==> src/rtl/alu_seq_pkg.sv <==
// Shared opcodes, FSM state encoding and flag bit positions for the sequential ALU.
package alu_seq_pkg;

  localparam logic [3:0] OP_INC  = 4'h0;
  localparam logic [3:0] OP_OR   = 4'h1;
  localparam logic [3:0] OP_SUB  = 4'h2;
  localparam logic [3:0] OP_XOR  = 4'h3;
  localparam logic [3:0] OP_ONE  = 4'h4;
  localparam logic [3:0] OP_AND  = 4'h5;
  localparam logic [3:0] OP_ADD  = 4'h6;
  localparam logic [3:0] OP_NOT  = 4'h7;
  localparam logic [3:0] OP_B    = 4'h8;
  localparam logic [3:0] OP_A    = 4'h9;
  localparam logic [3:0] OP_ZERO = 4'hA;
  localparam logic [3:0] OP_SHL  = 4'hB;
  localparam logic [3:0] OP_SHR  = 4'hC;
  localparam logic [3:0] OP_SRA  = 4'hD;
  localparam logic [3:0] OP_MUL  = 4'hE;
  localparam logic [3:0] OP_PASS = 4'hF;

  typedef enum logic [1:0] {
    IDLE = 2'd0,
    EXEC = 2'd1,
    DONE = 2'd2
  } state_t;

  localparam int FLAG_Z = 0;
  localparam int FLAG_C = 1;
  localparam int FLAG_N = 2;
  localparam int FLAG_V = 3;

  function automatic logic is_multi_op(input logic [3:0] op);
    return (op == OP_SHL) || (op == OP_SHR) || (op == OP_SRA) || (op == OP_MUL);
  endfunction

endpackage

==> src/rtl/alu_seq_comb.sv <==
// Combinational datapath for every single-cycle opcode; multi-cycle opcodes
// are handled by the iterative engine in the top.
module alu_seq_comb
  import alu_seq_pkg::*;
#(
  parameter int DATA_W = 8
) (
  input  logic [3:0]        op_i,
  input  logic [DATA_W-1:0] a_i,
  input  logic [DATA_W-1:0] b_i,
  output logic [DATA_W-1:0] res_o,
  output logic [3:0]        flags_o
);

  localparam int M = DATA_W - 1;

  logic [DATA_W:0] sum_s;
  logic            c_s;
  logic            v_s;
  logic            zn_en_s;

  // Result and flag selection for the single-cycle opcodes
  always_comb begin
    sum_s   = '0;
    res_o   = '0;
    c_s     = 1'b0;
    v_s     = 1'b0;
    zn_en_s = 1'b1;
    case (op_i)
      OP_INC: begin
        sum_s = {1'b0, b_i} + {{DATA_W{1'b0}}, 1'b1};
        res_o = sum_s[M:0];
        c_s   = sum_s[DATA_W];
        v_s   = ~b_i[M] & res_o[M];
      end
      OP_OR:  res_o = a_i | b_i;
      OP_SUB: begin
        // The extra top bit of the widened difference is exactly the borrow (B < A)
        sum_s = {1'b0, b_i} - {1'b0, a_i};
        res_o = sum_s[M:0];
        c_s   = sum_s[DATA_W];
        v_s   = (b_i[M] ^ a_i[M]) & (res_o[M] ^ b_i[M]);
      end
      OP_XOR:  res_o = a_i ^ b_i;
      OP_ONE:  res_o = {{(DATA_W-1){1'b0}}, 1'b1};
      OP_AND:  res_o = a_i & b_i;
      OP_ADD: begin
        sum_s = {1'b0, a_i} + {1'b0, b_i};
        res_o = sum_s[M:0];
        c_s   = sum_s[DATA_W];
        v_s   = ~(a_i[M] ^ b_i[M]) & (res_o[M] ^ a_i[M]);
      end
      OP_NOT:  res_o = ~a_i;
      OP_B:    res_o = b_i;
      OP_A:    res_o = a_i;
      OP_ZERO: res_o = '0;
      OP_PASS: begin
        res_o   = a_i;
        zn_en_s = 1'b0;
      end
      default: res_o = '0;
    endcase
    flags_o         = 4'b0000;
    flags_o[FLAG_Z] = zn_en_s & (res_o == '0);
    flags_o[FLAG_N] = zn_en_s & res_o[M];
    flags_o[FLAG_C] = c_s;
    flags_o[FLAG_V] = v_s;
  end

endmodule

==> src/rtl/alu_seq.sv <==
// Registered ALU with valid/ready handshake: single-cycle ops finish in one
// clock, shifts and multiply iterate one step per clock in EXEC.
module alu_seq
  import alu_seq_pkg::*;
#(
  parameter int DATA_W = 8
) (
  input  logic              clk,
  input  logic              rst_n,
  input  logic              in_valid,
  output logic              in_ready,
  input  logic [3:0]        op,
  input  logic [DATA_W-1:0] a,
  input  logic [DATA_W-1:0] b,
  output logic              out_valid,
  input  logic              out_ready,
  output logic [DATA_W-1:0] result,
  output logic              z,
  output logic              c,
  output logic              n,
  output logic              v,
  output logic              busy
);

  localparam int SH_W  = $clog2(DATA_W);
  localparam int CNT_W = $clog2(DATA_W + 1);

  state_t              state_q, state_d;
  logic [3:0]          op_q, op_d;
  logic [DATA_W-1:0]   a_q, a_d;
  logic [DATA_W-1:0]   hi_q, hi_d;
  logic [DATA_W-1:0]   lo_q, lo_d;
  logic [DATA_W-1:0]   res_q, res_d;
  logic [3:0]          flags_q, flags_d;
  logic [CNT_W-1:0]    cnt_q, cnt_d;
  logic                sc_q, sc_d;

  logic [DATA_W-1:0]   comb_res_s;
  logic [3:0]          comb_flags_s;
  logic [DATA_W:0]     mul_sum_s;
  logic [DATA_W-1:0]   step_lo_s, step_hi_s;
  logic                step_c_s;
  logic                accept_s;

  alu_seq_comb #(.DATA_W(DATA_W)) u_comb (
    .op_i    (op),
    .a_i     (a),
    .b_i     (b),
    .res_o   (comb_res_s),
    .flags_o (comb_flags_s)
  );

  assign in_ready  = (state_q == IDLE) || ((state_q == DONE) && out_ready);
  assign accept_s  = in_valid && in_ready;
  assign out_valid = (state_q == DONE);
  assign busy      = (state_q == EXEC);
  assign result    = res_q;
  assign z         = flags_q[FLAG_Z];
  assign c         = flags_q[FLAG_C];
  assign n         = flags_q[FLAG_N];
  assign v         = flags_q[FLAG_V];

  // One iteration of the shift / shift-add engine; lo holds the working
  // value (shift operand or multiplier), hi the upper product half.
  always_comb begin
    step_lo_s = lo_q;
    step_hi_s = hi_q;
    step_c_s  = sc_q;
    mul_sum_s = {1'b0, hi_q} + (lo_q[0] ? {1'b0, a_q} : {(DATA_W+1){1'b0}});
    if (cnt_q != '0) begin
      case (op_q)
        OP_SHL: begin
          step_c_s  = lo_q[DATA_W-1];
          step_lo_s = {lo_q[DATA_W-2:0], 1'b0};
        end
        OP_SHR: begin
          step_c_s  = lo_q[0];
          step_lo_s = {1'b0, lo_q[DATA_W-1:1]};
        end
        OP_SRA: begin
          step_c_s  = lo_q[0];
          step_lo_s = {lo_q[DATA_W-1], lo_q[DATA_W-1:1]};
        end
        OP_MUL: begin
          step_hi_s = mul_sum_s[DATA_W:1];
          step_lo_s = {mul_sum_s[0], lo_q[DATA_W-1:1]};
        end
        default: step_lo_s = lo_q;
      endcase
    end else begin
      step_lo_s = lo_q;
    end
  end

  // FSM next-state, operand capture and result/flag update
  always_comb begin
    state_d = state_q;
    op_d    = op_q;
    a_d     = a_q;
    hi_d    = hi_q;
    lo_d    = lo_q;
    res_d   = res_q;
    flags_d = flags_q;
    cnt_d   = cnt_q;
    sc_d    = sc_q;
    if (accept_s) begin
      op_d = op;
      a_d  = a;
      lo_d = b;
      hi_d = '0;
      sc_d = 1'b0;
      if (is_multi_op(op)) begin
        state_d = EXEC;
        cnt_d   = (op == OP_MUL) ? CNT_W'(DATA_W) : CNT_W'(a[SH_W-1:0]);
      end else begin
        state_d = DONE;
        res_d   = comb_res_s;
        flags_d = comb_flags_s;
      end
    end else begin
      case (state_q)
        IDLE: state_d = IDLE;
        EXEC: begin
          lo_d = step_lo_s;
          hi_d = step_hi_s;
          sc_d = step_c_s;
          // A count of 0 or 1 means this is the final EXEC cycle
          if (cnt_q > CNT_W'(1)) begin
            cnt_d = cnt_q - CNT_W'(1);
          end else begin
            cnt_d           = '0;
            state_d         = DONE;
            res_d           = step_lo_s;
            flags_d         = 4'b0000;
            flags_d[FLAG_Z] = (step_lo_s == '0);
            flags_d[FLAG_N] = step_lo_s[DATA_W-1];
            flags_d[FLAG_C] = (op_q == OP_MUL) ? (|step_hi_s) : step_c_s;
          end
        end
        DONE: begin
          if (out_ready) begin
            state_d = IDLE;
          end else begin
            state_d = DONE;
          end
        end
        default: state_d = IDLE;
      endcase
    end
  end

  // State and datapath registers
  always_ff @(posedge clk or negedge rst_n) begin
    if (!rst_n) begin
      state_q <= IDLE;
      op_q    <= 4'h0;
      a_q     <= '0;
      hi_q    <= '0;
      lo_q    <= '0;
      res_q   <= '0;
      flags_q <= 4'b0000;
      cnt_q   <= '0;
      sc_q    <= 1'b0;
    end else begin
      state_q <= state_d;
      op_q    <= op_d;
      a_q     <= a_d;
      hi_q    <= hi_d;
      lo_q    <= lo_d;
      res_q   <= res_d;
      flags_q <= flags_d;
      cnt_q   <= cnt_d;
      sc_q    <= sc_d;
    end
  end

endmodule

==> config.mk <==
export PLATFORM = ihp-sg13g2
export DESIGN_NAME = alu_seq
export DESIGN_NICKNAME = d
export VERILOG_FILES = /design/src/rtl/alu_seq_pkg.sv /design/src/rtl/alu_seq_comb.sv /design/src/rtl/alu_seq.sv
export SDC_FILE = /design/constraint.sdc
export NUM_CORES = 1
export LEC_CHECK = 0
export BUFFER_PORTS_ARGS = -buffer_cell sg13g2_buf_4
export CAP_MARGIN = 20
export CORE_MARGIN = 35
export CORE_UTILIZATION = 50
export DETAILED_ROUTE_END_ITERATION = 7
export PLACE_DENSITY = 0.71
export SYNTH_ARGS = -nofsm -noshare
export SYNTH_HDL_FRONTEND = slang
export SYNTH_SLANG_ARGS = --single-unit
==> constraint.sdc <==
create_clock -name clk -period 1.6 [get_ports clk]
set_input_delay 0.32 -clock clk [delete_from_list [all_inputs] [get_ports clk]]
set_output_delay 0.32 -clock clk [all_outputs]
set_load 0.02 [all_outputs]
# After elaboration in Yosys (flattened, before gate mapping)
# Index checks and enable logic that the tools add are counted.
word_totals:
  register_bits: 47
  elab_cells: 106
classes:
  n_addsub: 5
  magnitude_cmp: 1
  eq_ne: 24
  mux: 36
  bitwise: 14
  n_reduce_logical: 17
ops:
  columns: ["operator", "count"]
  rows:
  - ["2-to-1 mux 8 bit", 12]
  - ["one-hot mux 8 bit (10 select lines)", 1]
  - ["equality test 4 bit, second input constant", 11]
  - ["2-to-1 mux 4 bit", 9]
  - ["one-hot mux 8 bit (4 select lines)", 1]
  - ["adder 8 x 8 -> 9 bit", 2]
  - ["equality test 4 x 3 -> 1 bit, second input constant", 4]
  - ["zero test 8 bit", 2]
  - ["adder 8 x 1 -> 9 bit, second input constant", 1]
  - ["subtractor 8 x 8 -> 9 bit", 1]
  - ["AND 8 bit", 1]
  - ["equality test 4 x 2 -> 1 bit, second input constant", 2]
  - ["2-to-1 mux 2 bit", 4]
  - ["inverter 8 bit", 1]
  - ["OR 8 bit", 1]
  - ["OR reduction 8 bit", 1]
  - ["bitwise XOR 8 bit", 1]
  - ["one-hot mux 1 bit (3 select lines)", 2]
  - ["AND 1 bit", 5]
  - ["2-to-1 mux 1 bit", 5]
  - ["equality test 4 x 1 -> 1 bit, second input constant", 1]
  - ["greater-than comparator 4 x 1 -> 1 bit, second input constant", 1]
  - ["zero test 4 bit", 1]
  - ["logical OR 1 bit", 4]
  - ["other kinds (17)", 23]

# Longest topological paths before layout
# Gate-level depths: netlist (run 1).
logic_depth:
  ltp_word: 9
  ltp_mapped: 11

# Modules after synthesis
# Synthesis (run 1) repeated with hierarchy kept, for this count alone.
unflattened:
  cells_unflattened: 655
  area_unflattened_um2: 8334.3
by_module_without_submodules:
  columns: ["module", "instances", "cells_per_inst", "area_each_um2"]
  rows:
  - ["alu_seq", 1, 376, 5484.1]
  - ["alu_seq_comb", 1, 279, 2850.1]

# Least setup slack after synthesis (run 1)
# Ideal clock, no wire load.
synth_timing:
  path_type: "input -> register"
  startpoint: "input port a[1]"
  endpoint: "register flags_q[2]"
  setup_ns: 0.127
  arrival_time_ns: 1.424
  path_slack_ns: 0.049
  stages: 10
  path_cell_list: "buf_16 nand3b_1 nand3_1 nand4_1 and2_2 o21ai_1 mux2_1 o21ai_1 nand2_1 o21ai_1"
synth_between:
  elab_chain_cells: 5
synth_lines:
  columns: ["element", "line_no", "text"]
  rows:
  - ["start: declaration", "alu_seq.sv:13", "input logic [DATA_W-1:0] a,"]
  - ["subtractor 8 x 8 -> 9 bit / adder 8 x 8 -> 9 bit (equally long branches)", "alu_seq_comb.sv:39, alu_seq_comb.sv:48", null]
  - ["one-hot mux 8 bit (10 select lines) *", "alu_seq_comb.sv:29", "case (op_i)"]
  - ["AND 1 bit *", "alu_seq_comb.sv:65", "flags_o[FLAG_N] = zn_en_s & res_o[M];"]
  - ["2-to-1 mux 4 bit *", "alu_seq.sv:112", "if (is_multi_op(op)) begin"]
  - ["2-to-1 mux 4 bit *", "alu_seq.sv:106", "if (accept_s) begin"]
  - ["end signal: assignment", "alu_seq.sv:171", "flags_q <= flags_d;"]
  - ["end: declaration", "alu_seq.sv:34", "logic [3:0] flags_q, flags_d;"]
# Every way passes the cells marked *; elsewhere a longest branch is shown, timed or not. The select of a mux whose other input is x is not followed.
# A chain may end at the register's enable or synchronous reset.

# Worst setup path after layout (run 1)
layout_timing:
  startpoint: "register a_q[0]"
  endpoint: "register flags_q[1]"
layout_between:
  elab_chain_cells: 9
layout_lines:
  columns: ["element", "line_no", "text"]
  rows:
  - ["start: declaration", "alu_seq.sv:30", "logic [DATA_W-1:0] a_q, a_d;"]
  - ["start signal: assignment", "alu_seq.sv:157", "a_q <= '0;"]
  - ["start signal: assignment", "alu_seq.sv:167", "a_q <= a_d;"]
  - ["2-to-1 mux 8 bit", "alu_seq.sv:69", "mul_sum_s = {1'b0, hi_q} + (lo_q[0] ? {1'b0, a_q} : {(DATA_W+1){1'b0}});"]
  - ["adder 8 x 8 -> 9 bit", "alu_seq.sv:69", null]
  - ["2-to-1 mux 8 bit", "alu_seq.sv:71", "case (op_q)"]
  - ["2-to-1 mux 8 bit", "alu_seq.sv:70", "if (cnt_q != '0) begin"]
  - ["OR reduction 8 bit", "alu_seq.sv:137", "flags_d[FLAG_C] = (op_q == OP_MUL) ? (|step_hi_s) : step_c_s;"]
  - ["2-to-1 mux 1 bit", "alu_seq.sv:137", null]
  - ["2-to-1 mux 4 bit", "alu_seq.sv:128", "if (cnt_q > CNT_W'(1)) begin"]
  - ["2-to-1 mux 4 bit", "alu_seq.sv:121", "case (state_q)"]
  - ["2-to-1 mux 4 bit", "alu_seq.sv:106", null]
# No other way between the ends. The select of a mux whose other input is x is not followed.

==> out/metrics.yaml, run 1 <==
detailed_routing:
  wl_per_cell_um: 24.73
  drcViolationCount: 0
  viasPerCell: 6.502
  first_iter_violations: 363
  ant_nets: 0
  totalWireLength_um: 21290
  drtPass1Iterations: 5
  route.vias.total: 5598
setup_path:
  arrival_ns: 1.74
  path_delay_family: "compound AO/OA/AOI/OAI gates"
  crit_buf_inv: 0
  start_kind: "register"
  r2r_end: "flags_q[1]$_DFFE_PN0P_"
  worstPathRequired_ns: 1.72
  path_max_fanout: 5
  max_stage_delay_ns: 0.22
  reg2reg_from: "a_q[0]$_DFFE_PN0P_"
  cp-end-kind: "register"
  reg2regPathDepth: 9
  critPathKind: "register to register"
  crit_slowest_cell: "nand4_1"
  r2r_setup_slack_ns: -0.01
  crit_chain: "a21o_1, a221oi_1, o21ai_1, a21oi_2, a21oi_1, o21ai_1, and4_1, nand4_1, a21o_1"
cells_and_area:
  synthToLayoutAreaGrowth_pct: 18.48
  n_fill_cell: 892
  antenna_cells: 0
  layoutNonFillerInstCount: 861
  final_common_cell: "buf_1"
  finish.utilization_pct: 62.08
  finalInstanceArea_um2: 10110
  final_nets: 886
  drive_above_1_share_pct: 11.50
  final_cell_mix: "buf_1, o21ai_1, nand2_1"
power:
  p_leak_nw: 440.8
  switching_share_pct: 34.56
  max-vdd-ir-drop_mv: 10.67
  switchingPower_mw: 1.724
  power.internal_mw: 3.264
  power_frac_seq_pct: 47.2
  power_frac_comb_pct: 43.4
  clockPowerShare_pct: 9.4
  power_mw: 4.989
  powerDensity_nw_per_um2: 493.5
timing:
  finalCriticalPeriod_ns: 1.614
  fin_crit_sh_pct: 100.9
  hold_violations: 0
  max_freq_mhz: 619.5
  setup_tns_ns: -0.01427
  fin_ws_ns: -0.01427
  drv_slew: 0
  setup-violations-final: 1
  skew_ns: 0.005891
  holdWs_ns: 0.2905
  rsz0062_at_grt: "yes"
  max_slew_margin_pct: 90.20
  fanout_violations: 0
  worstMarginPinSlew_ns: 0.2456
synthesis:
  yosysTopAreaCellShare_pct: 26.99
  ys.flop_type: "dfrbpq_1"
  avgSynthCellArea_um2: 12.51
  syn_nets: 706
  synth_top_cells_by_area: "dfrbpq_1, o21ai_1, nand2_1, a21oi_1, nor2_1"
  synth_area_um2: 8533
  synth_seq_area_share_pct: 26.99
  ys_ff_latch: 47
  yosys.area.top_type: "dfrbpq_1"
  synth_warnings: 1
  syn_inst: 682
  synth.distinct_cells: 39
floorplanning:
  initial_core_util_pct: 52.40
  core_area_um2: 16290
  die_h_um: 200.6
  ios: 39
  rows: 33
  die_w_um: 200.6
  fp.dieArea_um2: 40250
  tapCellCount: 0
job:
  drv_cap: 0
placed_design:
  dp_hpwl_um: 17610
  place_ws_ns: -0.2148
  place.gp.congestion: 0.5083
  portBuffers: 38
  placed_area_um2: 9736
  placedCellCount: 835
status:
  outcome: "finished, violations left"
  failed_checks: "setup timing"
worst_hold_path:
  worstHoldStart: "result[6]$_DFFE_PN0P_"
  min_to: "result[6]$_DFFE_PN0P_"
  whs_path_depth: 2
  hp-class: "register to register"
global_routing:
  grt_pass1_wl_um: 33110
  gr-total-overflow: 0
  grt_pass1_vias: 5301
  grt_max_degree: 9
  grt_usage_pct: 6.955
  antenna_found_initial: 0
cts:
  cts_tree: "done"
  htree_levels: 3
  numCtsBuffers: 9
  clock_sinks: 47
  cts_max_path_buffers: 2
  path_clk_slew_ns: 0.05
  clock_latency_ns: 0.24
  clock-root-buffer: "buf_4"
  hold_buffers: 0
## cell families after synthesis
group / share of synthesized area, %
compound gates: 24.25
xor+xnor: 4.934
buf+inv: 10.51
flops: 26.99
mux: 3.445
simple gates: 29.88
## worst max-delay path by stage
stage | start | end | slack, ns | cells past startpoint
final | a_q[0]$_DFFE_PN0P_ | flags_q[1]$_DFFE_PN0P_ | -0.01 | 9
after global routing | a_q[1]$_DFFE_PN0P_ | flags_q[1]$_DFFE_PN0P_ | -0.09 | 9
after CTS | op_q[0]$_DFFE_PN0P_ | flags_q[1]$_DFFE_PN0P_ | 0.002 | 10
after detailed placement | a[0] | flags_q[3]$_DFFE_PN0P_ | -0.21 | 12
after global placement | a[0] | result[6]$_DFFE_PN0P_ | -0.18 | 12
after floorplan | a[1] | flags_q[2]$_DFFE_PN0P_ | 0.05 | 10
## tightest hold or removal path, stage by stage (launching register included)
cell and delay (ns):
dfrbpq_1 0.18, nand2_1 0.04, o21ai_1 0.04
## layout make-up
class                           count  area, um2  area share [%]
Clock buffer                        9      130.6           1.292
Clock inverter                      1      5.443         0.05384
Inverter                           25      141.5           1.400
Multi-Input combinational cell    545       5391           53.32
Sequential cell                    47       2312           22.86
Timing Repair Buffer              234       2130           21.07
## routing by layer
metal | GRT usage, % | routed length, um | up-vias
Metal5 | 0 | 0 | -
Metal4 | 0.1100 | 1295 | 0
Metal3 | 11.11 | 9426 | 262
Metal1 | - | - | 2773
Metal2 | 17.24 | 10570 | 2563
## power by group through the flow
stage	combinational [mW]	sequential [mW]	clock, mW
after detailed placement	2.08	2.36	0
after global routing	2.38	2.38	0.512
after global placement	2.03	2.35	0
final	2.17	2.35	0.468
after floorplan	1.34	2.35	0
after CTS	2.09	2.35	0.473
## sequential cells by signal, summed over array words and instances (netlist names)
name     cells
flags_q      4
op_q         4
a_q          8
cnt_q        4
hi_q         8
sc_q         1
result       8
lo_q         8
state_q      2
## cells in the mapped netlist (2+ instances only)
cell	n
buf_1	29
dfrbpq_1	47
a21o_1	9
inv_1	22
or3_1	2
nor4_1	9
a21oi_1	61
nand2_1	90
and4_1	3
and3_1	9
xor2_1	16
buf_8	8
nor3_2	3
inv_2	3
a21oi_2	2
mux2_1	13
o21ai_1	95
and2_1	20
buf_2	15
a221oi_1	15
nand3_1	29
nor2_1	49
a22oi_1	27
nor2b_1	15
nand2b_1	21
nand4_1	9
or2_1	9
nand2b_2	2
buf_4	12
nand3b_1	5
xnor2_1	13
nor3_1	13
## repair_timing
action / 4_1_cts / 5_1_grt
setup endpoints to repair: 1 / 7
setup buffers: 0 / 16
pin swaps: 2 / 26
gates resized for setup: 2 / 17
(Power assumes the default switching activity.)
==> run 2: changes to the inputs <==
--- a/config.mk
+++ b/config.mk
@@ -14,3 +14,4 @@
 export SYNTH_ARGS = -nofsm -noshare
 export SYNTH_HDL_FRONTEND = slang
 export SYNTH_SLANG_ARGS = --single-unit
+export TNS_END_PERCENT = 30
==> run 2 against run 1 <==
  * The flow still finishes with violations (setup timing)
  * Final area fell by 1.3%
  * First-iteration DRC count shrank 0.28%
  * Combinational power barely moved
  * Final cell count decreased by 0.81%
  * Critical path depth unchanged
  * Sequential share of layout area rose by 0.31 points
  * Largest cell class unchanged
  * Largest power group unchanged
==> out/metrics.yaml, run 2 (same netlist as run 1, synthesis figures left out) <==
power:
  max-vdd-ir-drop_mv: 10.67
  powerDensity_nw_per_um2: 496.7
  p_leak_nw: 445.6
cells_and_area:
  synthToLayoutAreaGrowth_pct: 16.90
  antenna_cells: 0
  finalInstanceArea_um2: 9976
  final_common_cell: "buf_1"
  final_cell_mix: "buf_1, o21ai_1, nand2_1"
  final_nets: 879
  finish.utilization_pct: 61.25
  drive_above_1_share_pct: 10.89
  n_fill_cell: 903
  regArea_um2: 2312
  multi_input_area_um2: 5360
timing:
  fin_crit_sh_pct: 101.0
  max_freq_mhz: 618.9
  fin_ws_ns: -0.01581
  skew_ns: 0.006326
  max_slew_margin_pct: 84.76
  worstMarginPinSlew_ns: 0.3822
  drv_slew: 0
  rsz0062_at_grt: "yes"
  hold_violations: 0
  finalCriticalPeriod_ns: 1.616
  fanout_violations: 0
  setup-violations-final: 1
setup_path:
  crit_chain: "a21o_1, a221oi_1, o21ai_1, a21oi_2, a21oi_1, o21ai_1, and4_1, nand4_1, a21o_1"
  path_depth: 9
  crit_slowest_cell: "nand4_1"
  critPathKind: "register to register"
  max_stage_delay_ns: 0.22
  crit_buf_inv: 0
  path_max_fanout: 5
  reg2regPathDepth: 9
  arrival_ns: 1.74
  r2r_setup_slack_ns: -0.02
  cp-end-kind: "register"
  r2r_end: "flags_q[1]$_DFFE_PN0P_"
  start_kind: "register"
  worstPathRequired_ns: 1.72
  path_delay_family: "compound AO/OA/AOI/OAI gates"
  reg2reg_from: "a_q[0]$_DFFE_PN0P_"
cts:
  htree_levels: 3
  cts_tree: "done"
  path_clk_slew_ns: 0.05
  clock_sinks: 47
  clock_latency_ns: 0.24
  clock-root-buffer: "buf_4"
  cts_max_path_buffers: 2
  hold_buffers: 0
  numCtsBuffers: 9
detailed_routing:
  drtPass1Iterations: 5
  wl_per_cell_um: 24.65
  first_iter_violations: 362
  route.vias.total: 5557
  ant_nets: 0
  drcViolationCount: 0
  totalWireLength_um: 21050
  viasPerCell: 6.507
floorplanning:
  rows: 33
  ios: 39
  initial_core_util_pct: 52.40
  fp.dieArea_um2: 40250
  die_w_um: 200.6
  die_h_um: 200.6
  core_area_um2: 16290
  tapCellCount: 0
job:
  drv_cap: 0
placed_design:
  placed_area_um2: 9736
  place.gp.congestion: 0.5083
  dp_hpwl_um: 17610
  portBuffers: 38
status:
  failed_checks: "setup timing"
  outcome: "finished, violations left"
worst_hold_path:
  hp-class: "primary input to asynchronous set/reset pin"
global_routing:
  grt_pass1_vias: 5301
  grt_usage_pct: 6.955
  gr-total-overflow: 0
  antenna_found_initial: 0
  grt_max_degree: 9
  grt_pass1_wl_um: 33110
[run 2: changes by cell type in the layout (fill, tap and decap cells not counted), moves of 2 or more]
cell / previous run / this run
buf_1: 172 / 167
buf_4: 45 / 48
nor4_2: 2 / 0
nor4_1: 7 / 9
buf_8: 6 / 4
buf_2: 19 / 17
[run 2: stage by stage]
stage / setup slack (ns) / hold slack (ns) / TNS, ns / cells / power (mW)
after floorplan: 0.04892 / 0.2675 / 0 / 682 / 3.687
after global placement: -0.1781 / 0.2758 / -1.034 / 835 / 4.381
after detailed placement: -0.2148 / 0.2833 / -1.490 / 835 / 4.447
after CTS: 0.002110 / 0.2881 / 0 / 845 / 4.909
after global routing: -0.1324 / 0.2713 / -0.2892 / 854 / 5.250
final: -0.01581 / 0.2905 / -0.01581 / 854 / 4.955
[run 2: worst reg2reg max path, stage delays in order (launching register included)]
cell,delay (ns)
dfrbpq_2,0.20
a21o_1,0.14
a221oi_1,0.17
o21ai_1,0.14
a21oi_2,0.09
a21oi_1,0.07
o21ai_1,0.13
and4_1,0.19
nand4_1,0.22
a21o_1,0.17
[run 2: power by group]
group / internal [mW] / total, mW / switching [mW]
Sequential: 2.13 / 2.35 / 0.218
Combinational: 0.903 / 2.14 / 1.23
Clock: 0.209 / 0.467 / 0.258
Total: 3.25 / 4.95 / 1.71
[run 2: how the worst max path moves through the flow]
stage	from	to
2_1_floorplan	a[1]	flags_q[2]$_DFFE_PN0P_
4_1_cts	op_q[0]$_DFFE_PN0P_	flags_q[1]$_DFFE_PN0P_
3_5_place_dp	a[0]	flags_q[3]$_DFFE_PN0P_
3_3_place_gp	a[0]	result[6]$_DFFE_PN0P_
6_report	a_q[0]$_DFFE_PN0P_	flags_q[1]$_DFFE_PN0P_
5_1_grt	op_q[1]$_DFFE_PN0P_	flags_q[0]$_DFFE_PN0P_
[run 2: layout make-up]
cell class,count,area share (%)
flip-flops and latches,47,23.17
inverters,25,1.419
clock buffers,9,1.310
multi-input cells,545,53.73
clock inverters,1,0.05457
repair buffers,227,20.32
[run 2: what timing repair did]
action                                  CTS  global route
endpoints found under the setup margin    1             7
setup buffers                             0             9
cloned                                    0             0
resized for setup                         2             9
pin swaps                                 2            22
[run 2: per-layer routing]
metal	GRT usage, %	wire length [um]	part of all wire [%]
Metal2	17.24	10310	49
Metal3	11.11	9367	44
Metal4	0.1100	1370	6.5
Metal5	0	2	0.0095
==> run 3: changes to the inputs <==
--- a/config.mk
+++ b/config.mk
@@ -13,5 +13,6 @@
 export PLACE_DENSITY = 0.71
 export SYNTH_ARGS = -nofsm -noshare
 export SYNTH_HDL_FRONTEND = slang
+export SYNTH_HIERARCHICAL = 1
 export SYNTH_SLANG_ARGS = --single-unit
 export TNS_END_PERCENT = 30
==> run 3 against run 2 <==
  * The run still ends with setup timing unresolved
  * Die area down 1.5%
  * Sequential cell count unchanged
  * Sequential share of layout area down 1.0 points
  * Via count up 2.1%
  * Maximum frequency down 14%
  * Sequential power up 3%
  * Final area up 4.4%
  * Highest routed layer unchanged
  * Power up 4.6%
  * Clock-buffer cell count unchanged
  * Critical path depth up 6
==> out/metrics.yaml, run 3 <==
timing:
  fin_ws_ns: -0.2884
  rsz0062_at_grt: "yes"
  finalCriticalPeriod_ns: 1.888
  setup-violations-final: 7
  fanout_violations: 0
  max_freq_mhz: 529.6
  skew_ns: 0.007694
  fin_crit_sh_pct: 118.0
  max_slew_margin_pct: 86.69
  drv_slew: 0
  hold_violations: 0
  worstMarginPinSlew_ns: 0.3337
power:
  switching_share_pct: 35.09
  max-vdd-ir-drop_mv: 8.418
  p_leak_nw: 407.2
  power.internal_mw: 3.364
  clockPowerShare_pct: 9.1
  switchingPower_mw: 1.819
  power_frac_seq_pct: 46.5
  power_frac_comb_pct: 44.3
  powerDensity_nw_per_um2: 497.8
cts:
  cts_max_path_buffers: 2
  numCtsBuffers: 9
  clock_sinks: 47
  path_clk_slew_ns: 0.05
  htree_levels: 3
  cts_tree: "done"
  clock_latency_ns: 0.23
  clock-root-buffer: "buf_4"
global_routing:
  antenna_found_initial: 0
  grt_usage_pct: 7.209
  gr-total-overflow: 0
  grt_pass1_vias: 5347
  grt_max_degree: 9
  grt_pass1_wl_um: 33990
floorplanning:
  core_area_um2: 16050
  tapCellCount: 0
  initial_core_util_pct: 51.94
  die_h_um: 199.1
  rows: 33
  die_w_um: 199.1
  fp.dieArea_um2: 39650
  ios: 39
synthesis:
  ys_top_cells_by_count: "nand2_1, o21ai_1, nor2_1"
  synth_warnings: 4
  synth.distinct_cells: 35
  syn_inst: 655
  syn_nets: 679
  synth_area_um2: 8335
  yosysTopAreaCellShare_pct: 27.63
  avgSynthCellArea_um2: 12.73
  synth_top_cells_by_area: "dfrbpq_1, o21ai_1, nand2_1, mux2_1, a21oi_1"
  ys_ff_latch: 47
  ys.flop_type: "dfrbpq_1"
  yosys.area.top_type: "dfrbpq_1"
  synth_seq_area_share_pct: 27.63
setup_path:
  crit_slowest_cell: "nor4_2"
  path_max_fanout: 4
  cp-end-kind: "register"
  reg2regPathDepth: 9
  arrival_ns: 2.00
  path_delay_family: "simple AND/OR/NAND/NOR gates"
  crit_buf_inv: 1
  worstPathRequired_ns: 1.71
  critPathKind: "primary input to register"
  max_stage_delay_ns: 0.18
  crit_end: "flags_q[1]$_DFFE_PN0P_"
  crit_chain: "buf_8, a22oi_1, or3_1, a221oi_1, nor4_2, nor4_2, a21o_1, a22oi_1, o21ai_1, a22oi_1, nand4_1, nor3_2, nand3_1, nor4_2, a21oi_1"
  reg2reg_from: "hi_q[0]$_DFFE_PN0P_"
  path_depth: 15
  r2r_end: "flags_q[1]$_DFFE_PN0P_"
  crit_start: "a[1]"
  r2r_setup_slack_ns: -0.01
  start_kind: "primary input"
cells_and_area:
  synthToLayoutAreaGrowth_pct: 24.92
  final_nets: 898
  final_common_cell: "buf_1"
  drive_above_1_share_pct: 13.52
  layoutNonFillerInstCount: 873
  finalInstanceArea_um2: 10410
  antenna_cells: 0
  final_cell_mix: "buf_1, o21ai_1, nand2_1"
detailed_routing:
  drcViolationCount: 0
  viasPerCell: 6.502
  route.vias.total: 5676
  wl_per_cell_um: 24.92
  first_iter_violations: 525
  drtPass1Iterations: 5
  totalWireLength_um: 21760
  ant_nets: 0
worst_hold_path:
  hp-class: "primary input to register"
status:
  outcome: "finished, violations left"
  failed_checks: "setup timing"
placed_design:
  placedCellCount: 851
  dp_hpwl_um: 17700
  placed_area_um2: 9967
  portBuffers: 38
  place.gp.congestion: 0.4718
job:
  drv_cap: 0
## run 3: cell types whose count changed after synthesis, sizes merged, moves of 10 or more
cell,change
o21ai,-23
nand2,-18
buf,-17
a21oi,-14
inv,+12
mux2,+10
nor3,+10
xor2,-10
## run 3: final cells by class
cell class | instances | area, um2
clock buffer | 9 | 130.6
clock inverter | 1 | 5.443
fill | 883 | 5634
inverter | 37 | 208.7
multi-input combinational | 523 | 5380
sequential | 47 | 2308
timing repair buffer | 256 | 2380
## run 3: power groups by stage
stage               Sequential, mW  Combinational [mW]  Clock, mW
floorplan                     2.44                1.35          0
global placement              2.41                2.18          0
detailed placement            2.43                2.24          0
CTS                           2.41                2.26      0.482
global route                  2.45                2.52      0.528
finish                        2.41                2.30      0.474
## run 3: how the worst min path moves through the flow
stage                startpoint                   to  slack (ns)  cells after the start
2_1_floorplan  sc_q$_DFFE_PN0P_     sc_q$_DFFE_PN0P_        0.27                      2
3_5_place_dp   sc_q$_DFFE_PN0P_     sc_q$_DFFE_PN0P_        0.29                      2
6_report                   b[7]  lo_q[7]$_DFFE_PN0P_        0.28                      3
4_1_cts                    b[7]  lo_q[7]$_DFFE_PN0P_        0.26                      3
5_1_grt                   rst_n   a_q[6]$_DFFE_PN0P_        0.26                      1
3_3_place_gp   sc_q$_DFFE_PN0P_     sc_q$_DFFE_PN0P_        0.28                      2
## run 3: cell families after synthesis
group | Yosys count | synth area share (%)
buffers and inverters | 85 | 8.686
and+or+nand+nor | 287 | 30.78
xor gates and xnor gates | 27 | 4.702
AOI/OAI and AO/OA | 185 | 22.98
muxes | 24 | 5.225
DFF | 47 | 27.63
## run 3: metal layers
| layer | part of all wire (%) | vias to the layer above | wire length [um] | GRT usage [%] |
|---|---|---|---|---|
| Metal5 | 0.14 | - | 31 | 0 |
| Metal4 | 9.0 | 5 | 1969 | 0.1220 |
| Metal3 | 37 | 297 | 8047 | 9.545 |
| Metal2 | 54 | 2566 | 11710 | 20.36 |
| Metal1 | - | 2808 | - | - |
## run 3: what timing repair did
item	CTS	global route
setup buffers	7	6
endpoints found under the setup margin	9	14
pin swaps	21	15
gates resized for setup	15	25
hold buffers	0	0
## run 3: tightest hold or removal path: cells and delay by family
kind / cells / cell delay, ns
simple gates: 1 / 0.04
buf+inv: 1 / 0.08
compound gates: 1 / 0.04
## run 3: stage by stage
step	hold slack [ns]	total power, mW	setup WS (ns)	TNS, ns	utilization (%)
after CTS	0.2598	5.153	-0.2665	-1.026	63.87
after floorplan	0.2667	3.790	-0.3759	-1.008	-
after global routing	0.2632	5.496	-0.4037	-2.060	64.89
after detailed placement	0.2853	4.662	-0.6202	-4.005	62.11
after global placement	0.2757	4.590	-0.4637	-3.266	62.11
final	0.2793	5.183	-0.2884	-1.165	64.89
